`config.mk`:
```
export PLATFORM = ihp-sg13g2
export DESIGN_NAME = counter_top_8b
export DESIGN_NICKNAME = d
export VERILOG_FILES = /design/src/rtl/counter_pkg.sv /design/src/rtl/count_lut_rom.sv /design/src/rtl/counter_top_8b.sv
export SDC_FILE = /design/constraint.sdc
export NUM_CORES = 1
export LEC_CHECK = 0
export BUFFER_PORTS_ARGS = -buffer_cell sg13g2_buf_2
export CAP_MARGIN = 30
export CORE_AREA = 20 20 83 86
export DETAILED_ROUTE_END_ITERATION = 12
export DIE_AREA = 0 0 103 106
export GPL_TIMING_DRIVEN = 1
export HOLD_SLACK_MARGIN = 0.12
export SYNTH_ARGS = -nofsm -noshare
export SYNTH_HDL_FRONTEND = slang
export SYNTH_HIERARCHICAL = 1
export SYNTH_SLANG_ARGS = --single-unit
```
`constraint.sdc`:
```
create_clock -name CLK -period 1.2 [get_ports CLK]
set_clock_uncertainty 0.15 [all_clocks]
set_input_delay 0.3 -clock CLK [delete_from_list [all_inputs] [get_ports CLK]]
set_output_delay 0.3 -clock CLK [all_outputs]
set_load 0.005 [all_outputs]
```
`src/rtl/counter_pkg.sv`:
```
`default_nettype none
// ============================================================================
// Module   : counter_pkg
// Brief    : Shared defaults and direction encoding for the directional counter.
// Revision : 1.0 - initial release
// ============================================================================
package counter_pkg;

    localparam int DEFAULT_WIDTH         = 8;
    localparam int DEFAULT_ROM_ADDR_BITS = 8;

    localparam logic DIR_UP   = 1'b0;
    localparam logic DIR_DOWN = 1'b1;

endpackage : counter_pkg
`default_nettype wire

```
`src/rtl/count_lut_rom.sv`:
```
`default_nettype none
// ============================================================================
// Module   : count_lut_rom
// Brief    : Synchronous identity ROM, mem[a] = a[WIDTH-1:0], one-cycle read.
// Revision : 1.0 - initial release
// ============================================================================
module count_lut_rom
    import counter_pkg::*;
#(
    parameter int WIDTH         = DEFAULT_WIDTH,
    parameter int ROM_ADDR_BITS = DEFAULT_ROM_ADDR_BITS
) (
    input  logic                     CLK,
    input  logic                     RST,
    input  logic                     ROM_EN,
    input  logic [ROM_ADDR_BITS-1:0] ROM_ADDR,
    output logic [WIDTH-1:0]         ROM_DATA
);

    localparam int DEPTH = 2 ** ROM_ADDR_BITS;

    logic [WIDTH-1:0] w_mem [DEPTH];

    // Contents are fixed at elaboration; the slice also rejects ROM_ADDR_BITS < WIDTH.
    for (genvar a = 0; a < DEPTH; a++) begin : g_rom_init
        localparam logic [ROM_ADDR_BITS-1:0] c_addr = ROM_ADDR_BITS'(a);
        assign w_mem[a] = c_addr[WIDTH-1:0];
    end

    always_ff @(posedge CLK or posedge RST) begin
        if (RST) begin
            ROM_DATA <= '0;
        end else if (ROM_EN) begin
            ROM_DATA <= w_mem[ROM_ADDR];
        end
    end

endmodule : count_lut_rom
`default_nettype wire

```
`src/rtl/counter_top_8b.sv`:
```
`default_nettype none
// ============================================================================
// Module   : counter_top_8b
// Brief    : Wrapping up/down counter with terminal count and reference ROM.
// Revision : 1.0 - initial release
// ============================================================================
module counter_top_8b
    import counter_pkg::*;
#(
    parameter int WIDTH         = DEFAULT_WIDTH,
    parameter int ROM_ADDR_BITS = DEFAULT_ROM_ADDR_BITS
) (
    input  logic                     CLK,
    input  logic                     RST,
    input  logic                     EN,
    input  logic                     DIR,
    output logic [WIDTH-1:0]         CNT,
    output logic                     TC,
    input  logic                     ROM_EN,
    input  logic [ROM_ADDR_BITS-1:0] ROM_ADDR,
    output logic [WIDTH-1:0]         ROM_DATA
);

    logic w_cnt_max;
    logic w_cnt_zero;

    // CNT is the count register itself so it can be reached hierarchically.
    always_ff @(posedge CLK or posedge RST) begin
        if (RST) begin
            CNT <= '0;
        end else if (EN) begin
            if (DIR == DIR_DOWN) begin
                CNT <= CNT - WIDTH'(1);
            end else begin
                CNT <= CNT + WIDTH'(1);
            end
        end
    end

    assign w_cnt_max  = (CNT == {WIDTH{1'b1}});
    assign w_cnt_zero = (CNT == '0);

    // High in the cycle before the counter wraps in the selected direction.
    assign TC = EN & (((DIR == DIR_UP) & w_cnt_max) | ((DIR == DIR_DOWN) & w_cnt_zero));

    count_lut_rom #(
        .WIDTH         (WIDTH),
        .ROM_ADDR_BITS (ROM_ADDR_BITS)
    ) u_rom (
        .CLK      (CLK),
        .RST      (RST),
        .ROM_EN   (ROM_EN),
        .ROM_ADDR (ROM_ADDR),
        .ROM_DATA (ROM_DATA)
    );

endmodule : counter_top_8b
`default_nettype wire

```
==> results.cfg, run 1 <==
[outcome]
run_status = finished, violations left
failed_checks = negative setup slack

[detailed_routing]
vias_per_cell = 5.20
wl_per_cell_um = 22.3
ant_nets = 0
dr.pass1.iters = 4
remaining_drc_errors = 0
drt-initial-drc-count = 19
wl_um = 2850
vias = 666

[global_route]
antenna_found_initial = 0
grt_pass1_wl_um = 4400
grt.overflow.total = 0
gr-usage-all-layers_pct = 3.87
grt_max_degree = 9
grt_pass1_vias = 704

[cells_and_area]
regArea_sq_um = 797
multiInputGateArea_sq_um = 602
layout_commonest_cell = buf_2
fin_area_sq_mm = 0.00196
diodes = 0
fin_util_pct = 52.0
layout_common_cells = buf_2 (35), buf_1 (24), dfrbpq_1 (9)
nets = 143
layout-drive-gt1-share_pct = 40.6
fillers = 224
syn_to_final_growth_pct = 36.3

[pwr]
powerDensity_mw_per_mm2 = 908
leakage_nw = 125
power.total_w = 0.00178
sw_frac_of_total_pct = 25.2
p_int_w = 0.00133
p_seq_share_pct = 57.9
p_sw_w = 0.000449
ir_worst_vdd_mv = 6.41
combPwrFrac_pct = 31.4
pwr-share-clk_pct = 10.7

[critical_path]
critical_path_class = reg2out
cp-startpoint = CNT[3]$_DFFE_PP0P_
cp_data_required_time_ps = 750
crit_end = TC
crit_fanout = 3
reg2reg_slack_ps = 120
ff2ff_path_depth = 5
cp-start-kind = flop
arrival_ps = 910
r2r-start = CNT[0]$_DFFE_PP0P_
timing.rr.end = CNT[5]$_DFFE_PP0P_
end_kind = output port

[yosys]
synth.yosys.warnings = 4
syn_area_sq_mm = 0.00144
ys_types = 21
synth_nets = 82
synthesis.instances = 69
ys_seq_elements = 16
ys_seq_area_share_pct = 54.4
synth_area_per_cell_sq_um = 20.9

[clocking]
cts_max_level = 2
path_clk_slew_ps = 50
insertion_delay_ps = 180
cts_root_buffer = buf_2
cts-buffers-inserted = 5
ctsLongestPathBuffers = 2
cts_tree = done
clock_sinks = 16

[sta]
min_period_over_period_pct = 113
finalMaxSlewViolations = 0
fin_crit_ps = 1360
drv_fanout = 0
holdWs_ps = 163
setup_slack_ps = -157
rsz0062_at_grt = true
fmax_mhz = 737
slew_headroom_pct = 90.7
worst_pin_slew_ps = 233
hold_violations = 0
report.final.setup_viol = 1

[placed_design]
gp_congestion = 0.529
dpl_cell_area_sq_mm = 0.00178
io_buffers = 29
dpl.hpwl_um = 2220

[floorplan]
io_pins = 30
die_h_um = 106
taps = 0
start_util_pct = 38.2
die_w_um = 103
die_area_sq_mm = 0.0109
core-area_sq_mm = 0.00377
std_cell_rows = 16

[job]
drv_cap = 0

[hold_path]
hold_class = reg2reg
## layout make-up
type / instances / share of cell area [%]
clock buffer: 5 / 2.31
inverter: 5 / 1.39
multi-input combinational: 47 / 30.7
sequential: 16 / 40.6
timing repair buffer: 55 / 25.0
## worst max-delay path, stage by stage, from the launching register on
cell	delay (ps)
dfrbpq_2	200
nand2b_2	110
nor4_2	170
a22oi_1	80
nor2_1	70
buf_2	90
## registers in the layout, indices dropped and copies added, names as in the netlist
signal,flops
u_rom/ROM_DATA,8
CNT,8
## worst min-delay path by stage
stage,slack [ps],startpoint,end,cells after the start
6_report,160,CNT[7]$_DFFE_PP0P_,CNT[7]$_DFFE_PP0P_,1
5_1_grt,150,ROM_ADDR[4],u_rom/ROM_DATA[4]$_DFFE_PP0P_,2
4_1_cts,160,CNT[4]$_DFFE_PP0P_,CNT[4]$_DFFE_PP0P_,1
3_5_place_dp,150,CNT[7]$_DFFE_PP0P_,CNT[7]$_DFFE_PP0P_,1
3_3_place_gp,150,CNT[7]$_DFFE_PP0P_,CNT[7]$_DFFE_PP0P_,1
2_1_floorplan,140,CNT[6]$_DFFE_PP0P_,CNT[6]$_DFFE_PP0P_,1
## per-stage QoR
step	std cells	setup TNS [ps]	setup slack [ps]
5_1_grt	128	-234	-234
3_3_place_gp	114	-138	-136
6_report	128	-157	-157
4_1_cts	128	-223	-145
2_1_floorplan	69	0	13.9
3_5_place_dp	114	-163	-158
## per-layer routing
layer	wire, um	share of wire [%]	up-vias	global-route usage [%]
Metal5	0	0	-	0
Metal2	1290	45	285	8.64
Metal1	-	-	367	-
Metal4	75	2.6	0	0
Metal3	1490	52	14	7.04
## logic make-up after synthesis
logic type / synth area share (%)
XOR/XNOR: 8.06
AND/OR/NAND/NOR: 16.2
buffers and inverters: 5.04
AO/OA/AOI/OAI: 6.17
flip-flops: 54.4
multiplexers: 10.1
## cell usage after synthesis (all sizes together)
cell,n,area [sq um]
nor3,2,18.1
xor2,2,29.0
nand2,3,21.8
and2,1,9.07
buf,1,45.4
dfrbpq,16,784
nor4,4,65.3
nand4,1,10.9
a21oi,2,23.6
a22oi,1,10.8
nor2,4,29.0
o21ai,6,54.4
nand2b,2,29.0
nor2b,3,27.2
mux2,8,145
or2,1,9.07
or3,1,14.5
xnor2,6,87.1
inv,5,27.2
## timing repair
item | CTS | global route
setup buffers | 9 | 5
endpoints found under the setup margin | 1 | 2
pin swaps | 4 | 6
gates resized for setup | 8 | 5
hold buffers | 0 | 0
## power by group through the flow
stage | Clock [W] | Sequential [W] | Combinational (W)
floorplan | 0 | 0.00104 | 0.000212
global placement | 0 | 0.00101 | 0.000498
detailed placement | 0 | 0.00102 | 0.000502
CTS | 0.000200 | 0.00102 | 0.000538
global route | 0.000223 | 0.00104 | 0.000620
finish | 0.000191 | 0.00103 | 0.000560
(Power assumes the default switching activity.)
==> inputs of run 2 (changes only) <==
--- a/config.mk
+++ b/config.mk
@@ -5,6 +5,7 @@
 export SDC_FILE = /design/constraint.sdc
 export NUM_CORES = 1
 export LEC_CHECK = 0
+export ABC_AREA = 1
 export BUFFER_PORTS_ARGS = -buffer_cell sg13g2_buf_2
 export CAP_MARGIN = 30
 export CORE_AREA = 20 20 83 86
@@ -12,6 +13,7 @@
 export DIE_AREA = 0 0 103 106
 export GPL_TIMING_DRIVEN = 1
 export HOLD_SLACK_MARGIN = 0.12
+export PLACE_DENSITY = 0.74
 export SYNTH_ARGS = -nofsm -noshare
 export SYNTH_HDL_FRONTEND = slang
 export SYNTH_HIERARCHICAL = 1
==> run 2 against run 1 <==
Compared with the run above: the flow still finishes with violations (negative setup slack); first-iteration DRC count is 89% higher; sequential cell count is the same; combinational power is 82% higher; critical path depth grew 1; fmax decreased by 4.0%; worst hold slack worse by 26 ps.
==> results.cfg, run 2 <==
[global_route]
grt_pass1_wl_um = 6250
grt_pass1_vias = 1040
gr-usage-all-layers_pct = 5.38
antenna_found_initial = 0
grt_max_degree = 9
grt.overflow.total = 0

[detailed_routing]
remaining_drc_errors = 0
vias_per_cell = 5.04
dr.pass1.iters = 4
drt-initial-drc-count = 36
wl_um = 4160
ant_nets = 0
vias = 1043
wl_per_cell_um = 20.1

[sta]
worst_pin_slew_ps = 241
rsz0062_at_grt = true
fmax_mhz = 708
hold_violations = 0
finalMaxSlewViolations = 0
holdWs_ps = 137
drv_fanout = 0
report.final.setup_viol = 6
slew_headroom_pct = 90.4
min_period_over_period_pct = 118
setup_slack_ps = -213
fin_crit_ps = 1410

[pwr]
sw_frac_of_total_pct = 32.2
powerDensity_mw_per_mm2 = 886
p_int_w = 0.00151
power.total_w = 0.00223
combPwrFrac_pct = 45.7
p_sw_w = 0.000716
pwr-share-clk_pct = 9.0
leakage_nw = 95.3
ir_worst_vdd_mv = 11.9
p_seq_share_pct = 45.3

[yosys]
ys_seq_area_share_pct = 41.6
synthesis.instances = 130
syn_area_sq_mm = 0.00189
synth_common_cells = nand2_1 (26), nand2_2 (20), inv_1 (17)
yosys-top-cells-area = dfrbpq_1 (42%), nand2_2 (12%), nand2_1 (10%)
ys_types = 21
ys.flop_type = dfrbpq_1
ys_seq_elements = 16
synth_most_common_cell = nand2_1
synth.top_cell.area_share_pct = 41.6
yosys.area.top_type = dfrbpq_1
synth.yosys.warnings = 4
synth_area_per_cell_sq_um = 14.5
synth_nets = 143

[cells_and_area]
layout-drive-gt1-share_pct = 35.7
layout_common_cells = buf_2 (39), buf_1 (38), nand2_1 (26)
layout_commonest_cell = buf_2
diodes = 0
fin_util_pct = 66.5
syn_to_final_growth_pct = 33.2
nets = 222
largest_registers = CNT x8, u_rom/ROM_DATA x8

[critical_path]
end_kind = output port
reg2reg_slack_ps = -200
critical_path_class = reg2out
ff2ff_path_depth = 14
crit_fanout = 2
timing.rr.end = CNT[2]$_DFFE_PP0P_
cp_data_required_time_ps = 750
r2r-start = CNT[2]$_DFFE_PP0P_
cp-start-kind = flop
arrival_ps = 960

[clocking]
insertion_delay_ps = 180
cts_root_buffer = buf_2
cts_tree = done
ctsLongestPathBuffers = 2
cts_max_level = 2
clock_sinks = 16
cts-buffers-inserted = 5
path_clk_slew_ps = 50

[hold_path]
hp-start = ROM_ADDR[2]
worstHoldPathCells = 3
hold_class = in2reg
whs_endpoint = u_rom/ROM_DATA[2]$_DFFE_PP0P_

[outcome]
run_status = finished, violations left
failed_checks = negative setup slack

[floorplan]
io_pins = 30
taps = 0
std_cell_rows = 16
die_h_um = 106
die_w_um = 103
start_util_pct = 50.0
die_area_sq_mm = 0.0109
core-area_sq_mm = 0.00377

[job]
drv_cap = 0

[placed_design]
gp_congestion = 0.518
dpl.hpwl_um = 3140
io_buffers = 29
## run 2: cell count changes after synthesis, sizes merged, moves of 4 or more
cell | previous run | this run
nand2 | 3 | 46
nor2 | 4 | 9
xnor2 | 6 | 2
inv | 5 | 18
nand3 | 0 | 8
mux2 | 8 | 0
## run 2: how the worst max path moves through the flow
stage	to	slack, ps	start	cells past startpoint
floorplan	CNT[7]$_DFFE_PP0P_	-30	DIR	9
global placement	CNT[7]$_DFFE_PP0P_	-130	DIR	11
detailed placement	CNT[7]$_DFFE_PP0P_	-190	DIR	10
CTS	TC	-220	CNT[2]$_DFFE_PP0P_	6
global route	TC	-290	CNT[5]$_DFFE_PP0P_	6
finish	TC	-210	CNT[5]$_DFFE_PP0P_	6
## run 2: worst max-delay path, stage by stage, from the launching register on
cell,delay (ps)
dfrbpq_2,190
inv_2,40
buf_2,80
nand4_1,160
o21ai_1,120
and2_1,110
buf_2,70
## run 2: repair_timing
action | in CTS | in global routing
setup buffers | 16 | 2
gates cloned | 0 | 0
gates resized for setup | 7 | 11
hold endpoints to repair | 0 | 1
endpoints found under the setup margin | 4 | 7
hold buffers | 0 | 1
pin swaps | 6 | 4
## run 2: power by group through the flow
stage	Sequential [W]	Combinational [W]	Clock, W
finish	0.00101	0.00102	0.000199
global route	0.00102	0.00112	0.000231
CTS	0.000992	0.000938	0.000204
detailed placement	0.000993	0.000816	0
global placement	0.000990	0.000792	0
floorplan	0.00101	0.000429	0
## run 2: logic make-up after synthesis
family / Yosys count / synth area share (%)
AOI/OAI and AO/OA: 11 / 5.39
xor gates and xnor gates: 7 / 5.39
DFF: 16 / 41.6
buffers and inverters: 21 / 12.0
and+or+nand+nor: 75 / 35.6
## run 2: area by class of cell
| cell class | instances | area (sq um) |
|---|---|---|
| clock buffer | 5 | 45.4 |
| fill | 200 | 1260 |
| inverter | 18 | 136 |
| multi-input combinational | 93 | 889 |
| sequential | 16 | 793 |
| timing repair buffer | 75 | 648 |
## run 2: through the flow
stage          std cells  area (sq um)  TNS, ps  setup WS (ps)
2_1_floorplan        130          1890    -29.5          -29.5
3_3_place_gp         185          2280     -642           -133
3_5_place_dp         185          2280     -912           -191
4_1_cts              206          2460     -436           -219
5_1_grt              207          2510    -1210           -289
6_report             207          2510     -551           -213
## run 2: metal layers
metal / global-route usage, % / wire length, um / up-vias
Metal1: - / - / 576
Metal2: 14.8 / 2360 / 437
Metal3: 7.47 / 1600 / 30
Metal4: 0.460 / 202 / 0
Metal5: 0 / 0 / -
==> inputs of run 3 (changes only) <==
--- a/config.mk
+++ b/config.mk
@@ -14,6 +14,7 @@
 export GPL_TIMING_DRIVEN = 1
 export HOLD_SLACK_MARGIN = 0.12
 export PLACE_DENSITY = 0.74
+export SKIP_LAST_GASP = 1
 export SYNTH_ARGS = -nofsm -noshare
 export SYNTH_HDL_FRONTEND = slang
 export SYNTH_HIERARCHICAL = 1
==> run 3 against run 2 <==
Compared with the run above: the run still ends with negative setup slack unresolved; first-iteration DRC count is 17% lower; critical path depth unchanged; fmax shrank 0.11%; sequential power about the same; design area fell by 0.14%; worst hold slack is essentially flat; final cell count stayed put; critical path type unchanged.
==> results.cfg, run 3 (same netlist as run 2, synthesis figures left out) <==
[outcome]
run_status = finished, violations left
failed_checks = negative setup slack

[detailed_routing]
remaining_drc_errors = 0
ant_nets = 0
metal4WireLength_um = 202
wl_metal2_um = 2350
vias = 1052
wl_um = 4170
dr_wl_metal3_um = 1620
drt-initial-drc-count = 30
dr.pass1.iters = 4
vias_per_cell = 5.08
wl_per_cell_um = 20.1

[sta]
slew_headroom_pct = 90.3
hold_violations = 0
fmax_mhz = 707
finalMaxSlewViolations = 0
report.final.setup_viol = 6
worst_pin_slew_ps = 242
drv_fanout = 0
tns_ps = -561
holdWs_ps = 137
setup_slack_ps = -215
fin_crit_ps = 1410
rsz0062_at_grt = true
min_period_over_period_pct = 118

[critical_path]
cpPeakStageDelay_ps = 190
crit_fanout = 2
cp_data_required_time_ps = 750
arrival_ps = 960
crit_path_top_delay_cell = dfrbpq_2
end_kind = output port
critical_path_class = reg2out
path_cells = inv_2, buf_2, nand4_1, o21ai_1, and2_1, buf_2
ff2ff_path_depth = 14
cp-start-kind = flop
path_common_cell = buf_2

[global_route]
grt.overflow.total = 0
grt_pass1_vias = 1040
grt_pass1_wl_um = 6250
grt.metal3_usage_pct = 7.47
use_metal4_pct = 0.460
use_metal2_pct = 14.8
top_usage_layer = Metal2
grt_max_degree = 9
gr-usage-all-layers_pct = 5.38
antenna_found_initial = 0

[clocking]
path_clk_slew_ps = 50
cts-buffers-inserted = 5
ctsLongestPathBuffers = 2
clock_sinks = 16
insertion_delay_ps = 180
cts_tree = done
cts_root_buffer = buf_2
cts_max_level = 2

[floorplan]
std_cell_rows = 16
start_util_pct = 50.0
die_h_um = 106
die_w_um = 103
io_pins = 30
taps = 0
die_area_sq_mm = 0.0109
core-area_sq_mm = 0.00377

[cells_and_area]
diodes = 0
layout_commonest_cell = buf_1
instances_no_fill = 207
syn_to_final_growth_pct = 33.0
layout_common_cells = buf_1 (40), buf_2 (37), nand2_1 (26)
layout-drive-gt1-share_pct = 34.8
fin_util_pct = 66.4
fillers = 198
largest_registers = CNT x8, u_rom/ROM_DATA x8
nets = 222

[placed_design]
dpl.hpwl_um = 3140
dp_slack_ps = -191
gp_congestion = 0.518
io_buffers = 29
dp.cells = 185

[pwr]
leakage_nw = 95.9
powerDensity_mw_per_mm2 = 886
ir_worst_vdd_mv = 12.0

[job]
drv_cap = 0

[hold_path]
hold_class = in2reg
worstHoldPathCells = 3
-- run 3: cell types whose count changed in the layout (fill, tap and decap cells not counted) --
cell / before / now
buf_1: 38 / 40
buf_2: 39 / 37
-- run 3: critical path: cells and delay by family (launching register included) --
| family | cells | cell delay (ps) |
|---|---|---|
| AOI/OAI and AO/OA | 1 | 120 |
| DFF | 1 | 190 |
| and+or+nand+nor | 2 | 270 |
| buffers and inverters | 3 | 190 |
-- run 3: routing by layer --
layer   vias up  part of all wire, %
Metal2      445                   56
Metal1      575                    -
Metal4        0                  4.8
Metal3       32                   39
Metal5        -                    0
-- run 3: power breakdown --
part	internal, W	switching, W
registers	0.000921	0.0000874
logic	0.000500	0.000513
clock network	0.0000824	0.000117
-- run 3: what timing repair did --
action	CTS	global route
setup endpoints to repair	4	7
hold buffers	0	1
gates resized for setup	7	9
setup buffers	16	2
pin swaps	5	5
hold endpoints to repair	0	1
-- run 3: worst paths after layout --
| path | start | endpoint | slack [ps] |
|---|---|---|---|
| max reg2reg | CNT[2]$_DFFE_PP0P_ | CNT[2]$_DFFE_PP0P_ | -210 |
| min in group asynchronous | RST | u_rom/ROM_DATA[3]$_DFFE_PP0P_ | 360 |
| min reg2reg | u_rom/ROM_DATA[2]$_DFFE_PP0P_ | u_rom/ROM_DATA[2]$_DFFE_PP0P_ | 140 |
| min | ROM_ADDR[2] | u_rom/ROM_DATA[2]$_DFFE_PP0P_ | 140 |
| max in group asynchronous | RST | CNT[5]$_DFFE_PP0P_ | 490 |
| max | CNT[5]$_DFFE_PP0P_ | TC | -210 |
-- run 3: cell type report --
class                      count  area (sq um)  share of cell area (%)
timing repair buffer          75           644                    25.7
multi-input combinational     93           889                    35.5
inverter                      18           136                    5.43
clock buffer                   5          45.4                    1.81
sequential                    16           793                    31.6
-- run 3: metrics by stage --
step	power, W	area [sq um]
4_1_cts	0.00213	2460
6_report	0.00222	2510
2_1_floorplan	0.00144	1890
3_3_place_gp	0.00178	2280
5_1_grt	0.00236	2510
3_5_place_dp	0.00181	2280
